[config.mk]
export PLATFORM = ihp-sg13g2
export DESIGN_NAME = hazard_flush_ctrl_flat
export DESIGN_NICKNAME = d
export VERILOG_FILES = /design/src/rtl/hazard_flush_ctrl_pkg.sv /design/src/rtl/hazard_flush_ctrl_if.sv /design/src/rtl/hazard_flush_ctrl_bubble_counter.sv /design/src/rtl/hazard_flush_ctrl.sv /design/src/flat_wrapper.sv
export SDC_FILE = /design/constraint.sdc
export NUM_CORES = 1
export LEC_CHECK = 0
export BUFFER_PORTS_ARGS = -buffer_cell sg13g2_buf_2
export CORE_AREA = 18 18 81 84
export DETAILED_ROUTE_END_ITERATION = 10
export DIE_AREA = 0 0 99 102
export GPL_TIMING_DRIVEN = 0
export SETUP_SLACK_MARGIN = 0.4
export SLEW_MARGIN = 40
export SYNTH_ARGS = -nofsm -noshare
export SYNTH_HDL_FRONTEND = slang
export SYNTH_HIERARCHICAL = 1
export SYNTH_SLANG_ARGS = --single-unit
export TNS_END_PERCENT = 100
[constraint.sdc]
create_clock -name clk -period 2.9 [get_ports clk]
set_input_delay 0.435 -clock clk [delete_from_list [all_inputs] [get_ports clk]]
set_output_delay 0.435 -clock clk [all_outputs]
set_load 0.01 [all_outputs]
[src/rtl/hazard_flush_ctrl_pkg.sv]
// Shared state encodings and default bubble lengths for the hazard/flush controller.
package hazard_pkg;

    localparam logic [1:0] RUN       = 2'd0;
    localparam logic [1:0] RET_WAIT  = 2'd1;
    localparam logic [1:0] INT_DRAIN = 2'd2;
    localparam logic [1:0] INT_ACK   = 2'd3;

    localparam int unsigned RET_BUBBLES_DEF  = 3;
    localparam int unsigned DRAIN_CYCLES_DEF = 3;
    localparam int unsigned CNT_W_DEF        = 3;

    typedef struct packed {
        logic stall_F;
        logic stall_D;
        logic flush_D;
        logic flush_E;
        logic intr_ack;
    } ctrl_t;

endpackage

[src/rtl/hazard_flush_ctrl_if.sv]
// Hazard sources from ID/EX and the stall/flush controls returned to the pipeline registers.
interface hazard_flush_ctrl_if;

    logic       rd_en_E;
    logic       wr_en_regf_E;
    logic [1:0] ld_dst_E;
    logic [1:0] RA_D;
    logic [1:0] RB_D;
    logic       uses_ra_D;
    logic       uses_rb_D;
    logic       branch_taken_E;
    logic       is_ret_E;
    logic       intr_req;

    logic       stall_F;
    logic       stall_D;
    logic       flush_D;
    logic       flush_E;
    logic       intr_ack;
    logic       busy;

    // Controller side.
    modport master (
        input  rd_en_E, wr_en_regf_E, ld_dst_E, RA_D, RB_D, uses_ra_D, uses_rb_D,
               branch_taken_E, is_ret_E, intr_req,
        output stall_F, stall_D, flush_D, flush_E, intr_ack, busy
    );

    // Pipeline side.
    modport slave (
        output rd_en_E, wr_en_regf_E, ld_dst_E, RA_D, RB_D, uses_ra_D, uses_rb_D,
               branch_taken_E, is_ret_E, intr_req,
        input  stall_F, stall_D, flush_D, flush_E, intr_ack, busy
    );

endinterface

[src/rtl/hazard_flush_ctrl_bubble_counter.sv]
// Loadable down-counter that saturates at zero; times RET bubbles and interrupt drains.
module bubble_counter #(
    parameter int unsigned CNT_W = 3
) (
    input  logic             clk,
    input  logic             rst,
    input  logic             load_i,
    input  logic [CNT_W-1:0] load_val_i,
    input  logic             dec_i,
    output logic [CNT_W-1:0] cnt_o,
    output logic             zero_o
);

    logic [CNT_W-1:0] cnt_q;

    always_ff @(posedge clk or posedge rst) begin
        if (rst) begin
            cnt_q <= '0;
        end else if (load_i) begin
            cnt_q <= load_val_i;
        end else if (dec_i && (cnt_q != '0)) begin
            cnt_q <= cnt_q - 1'b1;
        end
    end

    assign cnt_o  = cnt_q;
    assign zero_o = (cnt_q == '0);

endmodule

[src/rtl/hazard_flush_ctrl.sv]
// Pipeline stall/flush controller: load-use, branch squash, RET bubbles, interrupt drain/ack.
// Optional HAZ_PERF_CNT_EN adds saturating stall_cnt/flush_cnt performance counters.
module hazard_flush_ctrl
    import hazard_pkg::*;
#(
    parameter int unsigned RET_BUBBLES  = RET_BUBBLES_DEF,
    parameter int unsigned DRAIN_CYCLES = DRAIN_CYCLES_DEF,
    parameter int unsigned CNT_W        = CNT_W_DEF
) (
    input  logic                 clk,
    input  logic                 reset,
    hazard_flush_ctrl_if.master  bus
`ifdef HAZ_PERF_CNT_EN
    ,
    output logic [15:0]          stall_cnt,
    output logic [15:0]          flush_cnt
`endif
);

    localparam logic [CNT_W-1:0] RET_LD   = CNT_W'(RET_BUBBLES - 1);
    localparam logic [CNT_W-1:0] DRAIN_LD = CNT_W'(DRAIN_CYCLES - 1);

    logic [1:0]       state_q, state_d;
    logic             intr_pend_q, intr_pend_d;
    logic             cnt_load, cnt_dec, cnt_zero, cnt_last;
    logic [CNT_W-1:0] cnt_val, cnt_q;
    logic             load_use;
    ctrl_t            ctrl;

    bubble_counter #(.CNT_W(CNT_W)) u_cnt (
        .clk        (clk),
        .rst        (reset),
        .load_i     (cnt_load),
        .load_val_i (cnt_val),
        .dec_i      (cnt_dec),
        .cnt_o      (cnt_q),
        .zero_o     (cnt_zero)
    );

    assign load_use = bus.rd_en_E && bus.wr_en_regf_E &&
                      ((bus.uses_ra_D && (bus.RA_D == bus.ld_dst_E)) ||
                       (bus.uses_rb_D && (bus.RB_D == bus.ld_dst_E)));

    // The entry cycle in RUN is the first bubble, so the wait state ends as the count reaches zero.
    assign cnt_last = cnt_zero || (cnt_q == CNT_W'(1));

    always_comb begin
        state_d  = state_q;
        cnt_load = 1'b0;
        cnt_val  = '0;
        cnt_dec  = 1'b0;
        ctrl     = '0;
        case (state_q)
            RUN: begin
                if (bus.is_ret_E) begin
                    ctrl.stall_F = 1'b1;
                    ctrl.flush_D = 1'b1;
                    ctrl.flush_E = 1'b1;
                    cnt_load     = 1'b1;
                    cnt_val      = RET_LD;
                    state_d      = (RET_BUBBLES > 1) ? RET_WAIT : RUN;
                end else if (bus.branch_taken_E) begin
                    ctrl.flush_D = 1'b1;
                    ctrl.flush_E = 1'b1;
                end else if (load_use) begin
                    ctrl.stall_F = 1'b1;
                    ctrl.stall_D = 1'b1;
                    ctrl.flush_E = 1'b1;
                end else if (intr_pend_q || bus.intr_req) begin
                    ctrl.stall_F = 1'b1;
                    ctrl.flush_D = 1'b1;
                    cnt_load     = 1'b1;
                    cnt_val      = DRAIN_LD;
                    state_d      = (DRAIN_CYCLES > 1) ? INT_DRAIN : INT_ACK;
                end
            end
            RET_WAIT: begin
                ctrl.stall_F = 1'b1;
                ctrl.flush_D = 1'b1;
                ctrl.flush_E = 1'b1;
                cnt_dec      = 1'b1;
                if (cnt_last) state_d = RUN;
            end
            INT_DRAIN: begin
                ctrl.stall_F = 1'b1;
                ctrl.flush_D = 1'b1;
                ctrl.flush_E = bus.is_ret_E || bus.branch_taken_E;
                cnt_dec      = 1'b1;
                if (cnt_last) state_d = INT_ACK;
            end
            INT_ACK: begin
                ctrl.intr_ack = 1'b1;
                ctrl.flush_D  = 1'b1;
                ctrl.flush_E  = 1'b1;
                state_d       = RUN;
            end
            default: state_d = RUN;
        endcase
    end

    always_comb begin
        intr_pend_d = intr_pend_q;
        if (state_q == INT_ACK) begin
            intr_pend_d = 1'b0;
        end else if (bus.intr_req) begin
            intr_pend_d = 1'b1;
        end
    end

    always_ff @(posedge clk or posedge reset) begin
        if (reset) begin
            state_q     <= RUN;
            intr_pend_q <= 1'b0;
        end else begin
            state_q     <= state_d;
            intr_pend_q <= intr_pend_d;
        end
    end

    logic stall_F_g, flush_E_g;

    assign stall_F_g    = ctrl.stall_F && !reset;
    assign flush_E_g    = ctrl.flush_E && !reset;
    assign bus.stall_F  = stall_F_g;
    assign bus.stall_D  = ctrl.stall_D && !reset;
    assign bus.flush_D  = ctrl.flush_D && !reset;
    assign bus.flush_E  = flush_E_g;
    assign bus.intr_ack = ctrl.intr_ack && !reset;
    assign bus.busy     = (state_q != RUN) && !reset;

`ifdef HAZ_PERF_CNT_EN
    logic [15:0] stall_cnt_q, flush_cnt_q;

    always_ff @(posedge clk or posedge reset) begin
        if (reset) begin
            stall_cnt_q <= '0;
            flush_cnt_q <= '0;
        end else begin
            if (stall_F_g && (stall_cnt_q != '1)) stall_cnt_q <= stall_cnt_q + 16'd1;
            if (flush_E_g && (flush_cnt_q != '1)) flush_cnt_q <= flush_cnt_q + 16'd1;
        end
    end

    assign stall_cnt = stall_cnt_q;
    assign flush_cnt = flush_cnt_q;
`endif

endmodule

[src/flat_wrapper.sv]
// flat-port wrapper written by rule: the top's interface ports become plain ports
module hazard_flush_ctrl_flat import hazard_pkg::*;
#(
    parameter int unsigned RET_BUBBLES  = RET_BUBBLES_DEF,
    parameter int unsigned DRAIN_CYCLES = DRAIN_CYCLES_DEF,
    parameter int unsigned CNT_W        = CNT_W_DEF
)
  (clk, reset, bus_rd_en_E, bus_wr_en_regf_E, bus_ld_dst_E, bus_RA_D, bus_RB_D, bus_uses_ra_D, bus_uses_rb_D, bus_branch_taken_E, bus_is_ret_E, bus_intr_req, bus_stall_F, bus_stall_D, bus_flush_D, bus_flush_E, bus_intr_ack, bus_busy);
  hazard_flush_ctrl_if bus_i ();
  input  logic clk;
  input  logic reset;
  input wire logic [$bits(bus_i.rd_en_E)-1:0] bus_rd_en_E;
  input wire logic [$bits(bus_i.wr_en_regf_E)-1:0] bus_wr_en_regf_E;
  input wire logic [$bits(bus_i.ld_dst_E)-1:0] bus_ld_dst_E;
  input wire logic [$bits(bus_i.RA_D)-1:0] bus_RA_D;
  input wire logic [$bits(bus_i.RB_D)-1:0] bus_RB_D;
  input wire logic [$bits(bus_i.uses_ra_D)-1:0] bus_uses_ra_D;
  input wire logic [$bits(bus_i.uses_rb_D)-1:0] bus_uses_rb_D;
  input wire logic [$bits(bus_i.branch_taken_E)-1:0] bus_branch_taken_E;
  input wire logic [$bits(bus_i.is_ret_E)-1:0] bus_is_ret_E;
  input wire logic [$bits(bus_i.intr_req)-1:0] bus_intr_req;
  output wire logic [$bits(bus_i.stall_F)-1:0] bus_stall_F;
  output wire logic [$bits(bus_i.stall_D)-1:0] bus_stall_D;
  output wire logic [$bits(bus_i.flush_D)-1:0] bus_flush_D;
  output wire logic [$bits(bus_i.flush_E)-1:0] bus_flush_E;
  output wire logic [$bits(bus_i.intr_ack)-1:0] bus_intr_ack;
  output wire logic [$bits(bus_i.busy)-1:0] bus_busy;
  assign bus_i.rd_en_E = bus_rd_en_E;
  assign bus_i.wr_en_regf_E = bus_wr_en_regf_E;
  assign bus_i.ld_dst_E = bus_ld_dst_E;
  assign bus_i.RA_D = bus_RA_D;
  assign bus_i.RB_D = bus_RB_D;
  assign bus_i.uses_ra_D = bus_uses_ra_D;
  assign bus_i.uses_rb_D = bus_uses_rb_D;
  assign bus_i.branch_taken_E = bus_branch_taken_E;
  assign bus_i.is_ret_E = bus_is_ret_E;
  assign bus_i.intr_req = bus_intr_req;
  assign bus_stall_F = bus_i.stall_F;
  assign bus_stall_D = bus_i.stall_D;
  assign bus_flush_D = bus_i.flush_D;
  assign bus_flush_E = bus_i.flush_E;
  assign bus_intr_ack = bus_i.intr_ack;
  assign bus_busy = bus_i.busy;
  hazard_flush_ctrl #(.RET_BUBBLES(RET_BUBBLES), .DRAIN_CYCLES(DRAIN_CYCLES), .CNT_W(CNT_W)) u_core (.clk(clk), .reset(reset), .bus(bus_i));
endmodule
Word level (Yosys, flattened, before mapping)
Cells that the tools add are included.
- bits in registers: 6
- bits of input ports: 15
- output and inout bits: 6
- word-level logic and storage cells: 73
- $add $sub $neg: 1
- equal/unequal tests: 11
- mux-type cells: 33
- reductions and logical operators: 25
- operators with widths (cell ; count):
    $mux 2 ; 10
    $mux 3 ; 6
    $mux 1 ; 14
    $logic_and 1x1->1 ; 11
    $pmux 2 s4 ; 1
    $ne 3x3->1 const B ; 2
    $pmux 2 s3 ; 1
    $reduce_bool 2->1 ; 3
    $reduce_and 5->1 ; 1
    $eq 2x2->1 ; 2
    $eq 2x2->1 const B ; 2
    $logic_or 1x1->1 ; 4
    $ne 2x1->1 const B ; 2
    $reduce_or 2->1 ; 2
    $eq 3x1->1 const B ; 1
    $logic_not 3->1 ; 1
    $ne 3x2->1 const B ; 1
    $reduce_bool 3->1 ; 1
    $sub 3x1->3 const B ; 1
    $eq 2x1->1 const B ; 1
    $logic_not 2->1 ; 1
    $pmux 1 s2 ; 1
    $logic_not 1->1 ; 1

Longest topological paths before layout
Gate-level depths: netlist of run 1.
- word-level depth: 9
- depth in mapped cells: 6
- gate-level depth less buffers: 6

Modules after synthesis
The synthesis of run 1 kept the hierarchy.
- modules (own cells, without submodules) (module ; times used ; cells each ; area an instance (sq um)):
    hazard_flush_ctrl ; 1 ; 49 ; 593.3
    bubble_counter ; 1 ; 18 ; 295.7

Worst setup path after synthesis of run 1
OpenSTA, ideal clock, no wires.
- path type: input to output
- start: input bus_RA_D[1]
- end: output bus_flush_D
- data arrival time: 1002 ps
- required time: 2465 ps
- slack: 1463 ps
- cell stages on the path: 4
- path buffers: 0
- cell sequence: xor2_1 -> nor3_1 -> or4_2 -> o21ai_1
- cells in the longest elaborated chain, start to end: 9
- RTL lines (item ; line ; text):
    start, declared ; flat_wrapper.sv:15 ; input wire logic [$bits(bus_i.RA_D)-1:0] bus_RA_D;
    $eq 2x2->1 ; hazard_flush_ctrl.sv:41 ; ((bus.uses_ra_D && (bus.RA_D == bus.ld_dst_E)) ||
    $logic_and 1x1->1 ; hazard_flush_ctrl.sv:41 ;
    $logic_or 1x1->1 ; hazard_flush_ctrl.sv:41 ;
    $logic_and 1x1->1 ; hazard_flush_ctrl.sv:40 ; assign load_use = bus.rd_en_E && bus.wr_en_regf_E &&
    $mux 1 ; hazard_flush_ctrl.sv:65 ; end else if (load_use) begin
    $mux 2 ; hazard_flush_ctrl.sv:62 ; end else if (bus.branch_taken_E) begin
    $mux 2 ; hazard_flush_ctrl.sv:55 ; if (bus.is_ret_E) begin
    $pmux 2 s3 ; hazard_flush_ctrl.sv:53 ; case (state_q)
    $logic_and 1x1->1 ; hazard_flush_ctrl.sv:126 ; assign bus.flush_D = ctrl.flush_D && !reset;
    end, declared ; flat_wrapper.sv:24 ; output wire logic [$bits(bus_i.flush_D)-1:0] bus_flush_D;
Every way passes these cells.

Worst setup path in the final report of run 1
- start: input bus_ld_dst_E[1]
- end: output bus_stall_F
- cells in the longest elaborated chain, start to end: 9
- elaborated cells between the ends (all ways): 11
- RTL lines (item ; line ; text):
    start, declared ; flat_wrapper.sv:14 ; input wire logic [$bits(bus_i.ld_dst_E)-1:0] bus_ld_dst_E;
    $eq 2x2->1, on equally long branches ; hazard_flush_ctrl.sv:41, hazard_flush_ctrl.sv:42 ;
    $logic_and 1x1->1, on equally long branches ; hazard_flush_ctrl.sv:41, hazard_flush_ctrl.sv:42 ;
    $logic_or 1x1->1 * ; hazard_flush_ctrl.sv:41 ;
    $logic_and 1x1->1 * ; hazard_flush_ctrl.sv:40 ;
    $mux 1 * ; hazard_flush_ctrl.sv:65 ;
    $mux 2 * ; hazard_flush_ctrl.sv:62 ;
    $mux 1 * ; hazard_flush_ctrl.sv:55 ;
    $pmux 1 s2 * ; hazard_flush_ctrl.sv:53 ;
    $logic_and 1x1->1 * ; hazard_flush_ctrl.sv:122 ; assign stall_F_g = ctrl.stall_F && !reset;
    end, declared ; flat_wrapper.sv:22 ; output wire logic [$bits(bus_i.stall_F)-1:0] bus_stall_F;
Mark *: on every way between the ends. The rest lies on a longest branch, timed or not.

==> results of run 1 <==
[worst register-to-register path, stage by stage, from the launching register on]
cell and delay (ns):
dfrbpq_1 0.17, buf_1 0.08, buf_1 0.14, or4_1 0.23, o21ai_1 0.24, mux2_1 0.22
[metrics by stage]
stage	setup slack, ns	instances	utilization [%]	instance area, sq um	hold slack [ns]
after global placement	1.25	88	26.9	1080	0.338
after CTS	1.25	93	27.9	1120	0.356
after global routing	1.16	93	27.9	1120	0.393
after detailed placement	1.24	90	27.2	1090	0.345
final	1.26	93	27.9	1120	0.353
after floorplan	1.46	68	-	896	0.312
[registers in the layout, summed over array words and instances, names as in the netlist]
register,flops
u_core/u_cnt/cnt_o,3
u_core/state_q,2
u_core/intr_pend_q,1
[cell usage after synthesis]
cell,n,share of area [%]
a21oi_1,2,2.0
a221oi_1,1,1.6
a22oi_1,1,1.2
and2_1,1,1.0
buf_1,2,1.6
dfrbpq_1,6,33
inv_1,4,2.4
mux2_1,3,6.1
nand2_1,7,5.7
nand2b_1,1,1.0
nand3_1,2,2.0
nor2_1,7,5.7
nor2b_1,1,1.0
nor2b_2,2,2.9
nor3_1,5,5.1
nor4_1,3,3.7
o21ai_1,7,7.1
or2_1,4,4.1
or4_1,3,4.9
or4_2,1,1.8
tielo,1,0.82
xor2_1,3,4.9
[cells in the final DEF, fill, tap and decap left out, drive strengths merged]
| cell type | n |
|---|---|
| nor2b | 3 |
| or2 | 4 |
| buf | 27 |
| mux2 | 3 |
| dfrbpq | 6 |
| nor3 | 5 |
| a21oi | 2 |
| a22oi | 1 |
| and2 | 1 |
| a221oi | 1 |
| tielo | 2 |
| nor2 | 7 |
| nand2 | 7 |
| nor4 | 3 |
| or4 | 4 |
| nand3 | 2 |
| inv | 4 |
| xor2 | 3 |
| o21ai | 7 |
| nand2b | 1 |
[power by group through the flow]
stage               Sequential, mW  Clock [mW]  Combinational [mW]
finish                       0.183      0.0367               0.181
detailed placement           0.185           0               0.182
CTS                          0.184      0.0372               0.183
global placement             0.184           0               0.175
floorplan                    0.180           0               0.140
global route                 0.187      0.0408               0.203
[kinds of logic (layout without fill, tap and decap cells)]
group | after synthesis | count (layout)
xor+xnor | 3 | 3
flops | 6 | 6
simple gates | 37 | 37
mux | 3 | 3
compound gates | 11 | 11
buf+inv | 6 | 31
other cells | 1 | 2
[cell type report]
cell class / instances / share of cell area [%]
multi-input cells: 54 / 49.3
inverters: 4 / 1.94
tie cells: 2 / 1.30
flip-flops and latches: 6 / 26.3
clock buffers: 3 / 2.43
repair buffers: 22 / 17.5
plain buffers: 2 / 1.30
[worst max-delay path by stage]
stage                    start           to  slack (ns)  depth (start not counted)
2_1_floorplan      bus_RA_D[1]  bus_flush_D        1.46                          4
3_3_place_gp   bus_ld_dst_E[1]  bus_stall_F        1.25                          6
3_5_place_dp   bus_ld_dst_E[1]  bus_stall_F        1.24                          6
4_1_cts        bus_ld_dst_E[1]  bus_stall_F        1.25                          6
5_1_grt        bus_ld_dst_E[1]  bus_stall_F        1.16                          6
6_report       bus_ld_dst_E[1]  bus_stall_F        1.26                          6
[layer usage]
metal | GRT usage [%] | share of wire, % | wire [um] | vias up
Metal1 | - | - | - | 289
Metal2 | 6.39 | 57 | 1010 | 203
Metal3 | 4.09 | 43 | 756 | 2
Metal4 | 0 | 0.23 | 4 | 0
Metal5 | 0 | 0 | 0 | -
==> summary.md, run 1 <==
| Metric | Value |
|---|---|
| Worst Setup Start Kind | `primary input` |
| Min-delay src | `u_core/u_cnt/cnt_o[2]` |
| Footprint of the multi-input gates | `about 550 sq um` |
| Hold Crit Class | `reg -> reg` |
| Pleak | `between 150 and 200 nW` |
| DPL Wire Length | `1560 um` |
| Final Setup Violations | `0` |
| Syn Std Cell Area | `889 sq um` |
| CP top delay family | `simple AND/OR/NAND/NOR gates` |
| Clock skew | `around 0.0017 ns` |
| Die ar. | `10,100 sq um` |
| N_taps | `0` |
| Clock-pin slew of the registers on the worst-case setup and hold paths | `0.03 ns` |
| H-tree depth | `1` |
| Area Overhead vs Synth | `25.9%` |
| CTS Sinks | `6` |
| CP max FO | `3` |
| Initial antenna violation count | `0` |
| FILL cells | `between 300 and 400` |
| Setup Buffers After CTS | `0` |
| Post-synthesis simple-gate area fraction | `39.0%` |
| CP max-delay cell | `nor4_1` |
| Core area | `about 4000 sq um` |
| Rel. slew slack | `between 80% and 90%` |
| Final WL | `1770 um` |
| Ports | `21` |
| Critical Path RT | `2.47 ns` |
| Worst Path Buf+Inv | `2` |
| Overall routing resource usage | `roughly 2.6%` |
| Hold Path End | `u_core/u_cnt/cnt_o[2]` |
| Largest net degree at the start of global routing | `9` |
| Crit path kind | `in -> out` |
| R2r startpoint | `u_core/state_q[0]` |
| CTS Root Buffer Type | `buf_2` |
| CP peak stage delay | `roughly 0.27 ns` |
| Starting Density | `~22%` |
| Worst IR drop on VDD | `about 0.0025 V` |
| Power Total | `401 uW` |
| Mux cell area share after synthesis | `under 10%` |
| PortBufs | `20` |
| Synth Warn # | `5` |
| #FFs+latches synth | `6` |
| Via/cell ratio | `around 5.3` |
| N_diodes | `0` |
| Largest family of logic cells by synthesized area | `simple AND/OR/NAND/NOR gates` |
| Tcrit/Tclk final | `roughly 57%` |
| Final nets | `between 100 and 150` |
| Hold Path Depth | `2` |
| Max Freq | `between 600 and 700 MHz` |
| CTS tree | `built` |
| 1st-iter DRT viols | `14` |
| Total CTS buffers | `3` |
| Grt total ovfl | `0` |
| Mapped Cells | `67` |
| Sw Ratio | `between 20% and 30%` |
| Antenna Violating Nets Remaining | `0` |
| Post-CTS Hold Buffers | `0` |
| Number of global-route vias before repair | `roughly 500` |
| Endpoint class of the critical path | `primary output` |
| Worst slew pin tran | `0.269 ns` |
| Hold Vio Cnt, Final | `0` |
| Seq/Total Area, Yosys | `roughly 33%` |
| Site row count | `17` |
| FF-to-FF setup slack | `between 1.5 and 2 ns` |
| Clk buf depth | `2` |
| Fin crit period | `1.64 ns` |
| Post-synthesis xor/xnor area fraction | `4.90%` |
| Clk network pwr share | `just over 9%` |
| Final Max Slew Viols | `0` |
| Vias after detailed routing | `494` |
| Initial DRT Pass Iterations | `4` |
| RSZ-0062 raised after global routing | `false` |
| DR DRC count | `0` |
| Crit-path most repeated cell | `buf_2` |
| First-pass GRT wire length | `2810 um` |
| Max-Cap Viols | `0` |
| Sequential Power Share | `45.7%` |
| Die Wd | `approximately 99 um` |
| Reg area | `roughly 300 sq um` |
| Number of gates resized after cts | `0` |
| Worst r2r path cells | `5` |
| Die Ht | `just over 100 um` |
| Combinational Power Share | `45.2%` |
| CP cell instances | `buf_2 > xor2_1 > nor3_1 > nor4_1 > a221oi_1 > buf_2` |
| Max-fanout violation count | `0` |
| WL/cell | `between 15 and 20 um` |
| Power per standard cell area | `between 300 and 400 nW/um^2` |
| Clock Latency Late Sink | `~0.14 ns` |
| P_sw | `118 uW` |
| Outcome | `complete, no violations` |
| CP arrival | `roughly 1.2 ns` |
| Share of layout cells above drive strength 1 | `between 20 and 30%` |
| Setup TNS | `0 ns` |
| Final Wtd Congestion | `0.554` |
| Internal | `about 280 uW` |
| RR Endpoint | `u_core/u_cnt/cnt_o[1]` |
| Compound-cell area share of the yosys netlist | `12.0%` |
| Unique masters post-synth | `22` |
| Syn_area_per_cell | `around 13 sq um` |
(Power assumes the default switching activity.)
==> run 2, diff against run 1 <==
Clock period 2.9 ns to 1.6 ns, I/O delays scaled along.
==> summary.md, run 2 (same netlist as run 1, synthesis figures left out) <==
| Metric | Value |
|---|---|
| RSZ-0062 raised after global routing | `true` |
| Final WL | `~2100 um` |
| 1st-iter DRT viols | `28` |
| Initial DRT Pass Iterations | `3` |
| Max-Cap Viols | `0` |
| CP peak stage delay | `0.26 ns` |
| First-pass GRT wire length | `3170 um` |
| Tcrit/Tclk final | `between 70% and 80%` |
| Worst r2r path cells | `6` |
| Final Wtd Congestion | `roughly 0.56` |
| CTS Root Buffer Type | `buf_2` |
| Routed wl Metal3 | `between 800 and 900 um` |
| Worst Path Buf+Inv | `2` |
| Share of layout cells above drive strength 1 | `37.8%` |
| Hold Path Depth | `3` |
| DRT Metal2 WL | `about 1200 um` |
| FILL cells | `around 290` |
| Commonest non-fill, non-tap cell in the layout | `buf_2` |
| Final setup margin | `0.379 ns` |
| Worst slew pin tran | `just over 0.2 ns` |
| Worst IR drop on VDD | `0.00378 V` |
| Final nets | `around 120` |
| Die ar. | `around 10,000 sq um` |
| Worst Setup Start Kind | `primary input` |
| DR DRC count | `0` |
| Ports | `21` |
| Die Wd | `approximately 99 um` |
| WL/cell | `approximately 21 um` |
| Outcome | `complete, no violations` |
| N_taps | `0` |
| Hold Vio Cnt, Final | `0` |
| DPL Wire Length | `1620 um` |
| Vias after detailed routing | `roughly 540` |
| Clock-pin slew of the registers on the worst-case setup and hold paths | `roughly 0.040 ns` |
| Number of global-route vias before repair | `roughly 540` |
| Hold Crit Class | `in -> reg` |
| Die Ht | `~100 um` |
| Max-fanout violation count | `0` |
| CP cell instances | `buf_2 > xor2_1 > nor4_2 > or4_2 > o21ai_1 > buf_2` |
| Levels on crit path | `6` |
| Dpl ws | `roughly 0.20 ns` |
| Via/cell ratio | `around 5.5` |
| Total CTS buffers | `3` |
| Site row count | `17` |
| PortBufs | `20` |
| Setup TNS | `0 ns` |
| Initial antenna violation count | `0` |
| Pleak | `about 170 nW` |
| Grt total ovfl | `0` |
| CTS Sinks | `6` |
| H-tree depth | `1` |
| Starting Density | `about 22%` |
| Crit-path most repeated cell | `buf_2` |
| Clk buf depth | `2` |
| Overall routing resource usage | `between 2 and 3%` |
| Clock skew | `~0.0013 ns` |
| Core area | `4010 sq um` |
| Area Overhead vs Synth | `44.7%` |
| Max reg flops | `3` |
| Endpoint class of the critical path | `primary output` |
| Placed Area | `between 1000 and 1500 sq um` |
| Final Setup Violations | `0` |
| CP max FO | `2` |
| Final Core Density | `around a third` |
| Final Max Slew Viols | `0` |
| Critical Path RT | `between 1 and 1.5 ns` |
| CP arrival | `0.98 ns` |
| Power per standard cell area | `616 nW/um^2` |
| Metal4 WL post-DR | `approximately 10 um` |
| CTS tree | `built` |
| Crit path kind | `in -> out` |
| Largest net degree at the start of global routing | `9` |
| Cell area after layout | `between 1000 and 1500 sq um` |
| Clock Latency Late Sink | `around 0.14 ns` |
| CP max-delay cell | `or4_2` |
| Fin crit period | `1.22 ns` |
| Antenna Violating Nets Remaining | `0` |
| Rel. slew slack | `91.9%` |
| Max Freq | `slightly above 800 MHz` |
| CP top delay family | `simple AND/OR/NAND/NOR gates` |
| Commonest cells after routing, fill and taps aside | `buf_2, nor2_1, nand2_1, o21ai_1, dfrbpq_1` |
| N_diodes | `0` |
## run 2: cell types whose count changed in the layout (fill, tap and decap cells not counted), sizes merged
| cell | change |
|---|---|
| buf | +5 |
## run 2: worst min-delay path, delay by kind of cell
kind	cells	cell delay (ns)
buffers and inverters	1	0.05
AND/OR/NAND/NOR	2	0.13
## run 2: what timing repair did
action / CTS / global route
resized for setup: 8 / 7
setup buffers: 4 / 1
setup endpoints to repair: 5 / 7
pin swaps: 6 / 9
hold buffers: 0 / 0
## run 2: power breakdown
group | switching (mW) | internal [mW]
Clock | 0.0298 | 0.0367
Combinational | 0.181 | 0.213
Sequential | 0.0302 | 0.303
## run 2: cell type report
cell class	count	area [sq um]	area share, %
multi-input combinational	54	613	47.7
buffer	2	14.5	1.13
timing repair buffer	27	301	23.4
tie	2	14.5	1.13
inverter	4	21.8	1.69
clock buffer	3	27.2	2.12
sequential	6	294	22.8
## run 2: through the flow
step                      hold WS (ns)  power (mW)  std cells
after detailed placement         0.353       0.672         90
after CTS                        0.332       0.770         97
after global routing             0.352       0.842         98
after global placement           0.338       0.651         88
final                            0.340       0.793         98
after floorplan                  0.312       0.581         68
## run 2: per-layer routing
| layer | GRT usage (%) | share of wire [%] | up-vias |
|---|---|---|---|
| Metal1 | - | - | 300 |
| Metal3 | 4.24 | 40 | 4 |
| Metal4 | 0 | 0.48 | 0 |
| Metal5 | 0 | 0 | - |
| Metal2 | 7.57 | 60 | 233 |
## run 2: final timing paths
path | slack, ns | start | endpoint
setup / recovery | 0.38 | bus_RB_D[1] | bus_flush_D
hold / removal | 0.34 | bus_intr_req | u_core/intr_pend_q
setup reg to reg | 0.54 | u_core/state_q[0] | u_core/u_cnt/cnt_o[1]
hold reg to reg | 0.36 | u_core/u_cnt/cnt_o[2] | u_core/u_cnt/cnt_o[2]
max in group asynchronous | 1.14 | reset | u_core/state_q[0]
min in group asynchronous | 0.41 | reset | u_core/u_cnt/cnt_o[1]
==> run 3, diff against run 2 <==
Clock period 1.6 ns to 1.25 ns, I/O delays scaled along.
==> summary.md, run 3 (same netlist as run 1, synthesis figures left out) <==
| Metric | Value |
|---|---|
| Cell area after layout | `approximately 1400 sq um` |
| Die ar. | `10,100 sq um` |
| Clock-pin slew of the registers on the worst-case setup and hold paths | `0.03 ns` |
| Placed Area | `1100 sq um` |
| Sequential Power Share | `38.7%` |
| Clk buf depth | `2` |
| Initial DRT Pass Iterations | `4` |
| R2r startpoint | `u_core/state_q[0]` |
| Starting Density | `between 20% and 30%` |
| RR Endpoint | `u_core/u_cnt/cnt_o[1]` |
| CP cell instances | `buf_2 > xor2_1 > nor3_2 > or4_2 > o21ai_1 > buf_2` |
| PortBufs | `20` |
| DRT Metal2 WL | `roughly 1300 um` |
| Min-delay src | `bus_intr_req` |
| CP peak stage delay | `0.27 ns` |
| Combinational Power Share | `53.5%` |
| Final WL | `2200 um` |
| Metal4 WL post-DR | `between 20 and 25 um` |
| Rel. slew slack | `between 90 and 100%` |
| Commonest cells after routing, fill and taps aside | `buf_2, o21ai_1, buf_1` |
| Antenna Violating Nets Remaining | `0` |
| FILL cells | `roughly 280` |
| Outcome | `complete, no violations` |
| CP top delay family | `simple AND/OR/NAND/NOR gates` |
| Max Freq | `between 800 and 900 MHz` |
| Hold Crit Class | `in -> reg` |
| Via/cell ratio | `~5.5` |
| DPL Wire Length | `between 1500 and 2000 um` |
| Final Setup Violations | `0` |
| Worst Setup Start Kind | `primary input` |
| N_taps | `0` |
| Share of layout cells above drive strength 1 | `45.6%` |
| Critical Path RT | `approximately 1.1 ns` |
| Tcrit/Tclk final | `~90%` |
| WL/cell | `21.3 um` |
| Max reg flops | `3` |
| Max-fanout violation count | `0` |
| Ports | `21` |
| Initial antenna violation count | `0` |
| CP arrival | `between 0.9 and 1 ns` |
| P_sw | `342 uW` |
| Commonest non-fill, non-tap cell in the layout | `buf_2` |
| H-tree depth | `1` |
| Worst r2r path cells | `6` |
| CP max-delay cell | `or4_2` |
| Power per standard cell area | `818 nW/um^2` |
| Worst Setup EP | `bus_flush_D` |
| Area Overhead vs Synth | `54.1%` |
| Setup TNS | `0 ns` |
| CTS Root Buffer Type | `buf_2` |
| Worst IR drop on VDD | `between 0.003 and 0.004 V` |
| Levels on crit path | `6` |
| Crit path kind | `in -> out` |
| 1st-iter DRT viols | `63` |
| Pleak | `approximately 170 nW` |
| Clock Latency Late Sink | `about 0.14 ns` |
| Internal | `about 780 uW` |
| First-pass GRT wire length | `roughly 3500 um` |
| Final nets | `120` |
| CTS tree | `built` |
| Final Wtd Congestion | `~0.55` |
| CTS Sinks | `6` |
| Total CTS buffers | `3` |
| Worst slew pin tran | `0.197 ns` |
| CP max FO | `3` |
| Die Ht | `roughly 100 um` |
| Site row count | `17` |
| N_diodes | `0` |
| Grt total ovfl | `0` |
| Crit-path most repeated cell | `buf_2` |
| Post-CTS Hold Buffers | `0` |
| Final Max Slew Viols | `0` |
| Routed wl Metal3 | `~870 um` |
| Origin of the worst setup path | `bus_RB_D[1]` |
| Power Total | `between 1 and 1.5 mW` |
| Max-Cap Viols | `0` |
| Number of global-route vias before repair | `just under 600` |
| Fin crit period | `around 1.1 ns` |
| Endpoint class of the critical path | `primary output` |
| Worst hold slack | `around 0.28 ns` |
| Worst Path Buf+Inv | `2` |
| Vias after detailed routing | `approximately 560` |
| Overall routing resource usage | `between 3 and 4%` |
| Clock skew | `between 0.002 and 0.0025 ns` |
| Sw Ratio | `between 30% and 40%` |
| DR DRC count | `0` |
| Clk network pwr share | `under 10%` |
| Largest net degree at the start of global routing | `9` |
| RSZ-0062 raised after global routing | `true` |
| Hold Vio Cnt, Final | `0` |
| FF-to-FF setup slack | `between 0.2 and 0.25 ns` |
| Core area | `between 4000 and 5000 sq um` |
| Die Wd | `99 um` |
## run 3: cell types whose count changed in the layout (fill, tap and decap cells not counted), sizes merged
cell / delta
buf: +5
## run 3: worst min-delay path: stages
cell	delay (ns)
buf_2	0.05
nor2_1	0.07
nor2b_1	0.05
## run 3: what timing repair did
action / 4_1_cts / 5_1_grt
endpoints found under the setup margin: 9 / 11
endpoints found under the hold margin: 0 / 0
pin swaps: 9 / 9
setup buffers: 8 / 2
gates resized for setup: 19 / 8
## run 3: how the worst min path moves through the flow
stage / depth (start not counted) / to
2_1_floorplan: 2 / u_core/u_cnt/cnt_o[2]
3_3_place_gp: 2 / u_core/u_cnt/cnt_o[2]
3_5_place_dp: 2 / u_core/u_cnt/cnt_o[2]
4_1_cts: 3 / u_core/intr_pend_q
5_1_grt: 3 / u_core/intr_pend_q
6_report: 3 / u_core/intr_pend_q
## run 3: routing by layer
| layer | share of wire, % | track usage [%] | vias to the layer above |
|---|---|---|---|
| Metal3 | 40 | 4.57 | 6 |
| Metal5 | 0 | 0 | - |
| Metal1 | - | - | 309 |
| Metal4 | 0.96 | 0 | 0 |
| Metal2 | 59 | 8.56 | 247 |
## run 3: final cells by class
class                   instances  area, sq um  area share, %
inverters                       4         21.8           1.59
plain buffers                   2         18.1           1.32
flip-flops and latches          6          298           21.7
clock buffers                   3         27.2           1.99
repair buffers                 32          357           26.1
multi-input cells              54          633           46.2
tie cells                       2         14.5           1.06
## run 3: metrics by stage
stage	setup slack [ns]	util, %	instances
final	0.107	34.2	103
after floorplan	0.0982	-	68
after detailed placement	-0.0712	27.4	90
after CTS	0.109	33.0	101
after global routing	0.0591	34.2	103
after global placement	-0.0469	27.1	88
## run 3: power by group through the flow
stage | registers, mW | clock network [mW] | logic [mW]
after global routing | 0.441 | 0.0950 | 0.657
after CTS | 0.428 | 0.0876 | 0.558
after floorplan | 0.418 | 0 | 0.326
after detailed placement | 0.428 | 0 | 0.426
after global placement | 0.427 | 0 | 0.409
final | 0.434 | 0.0873 | 0.600
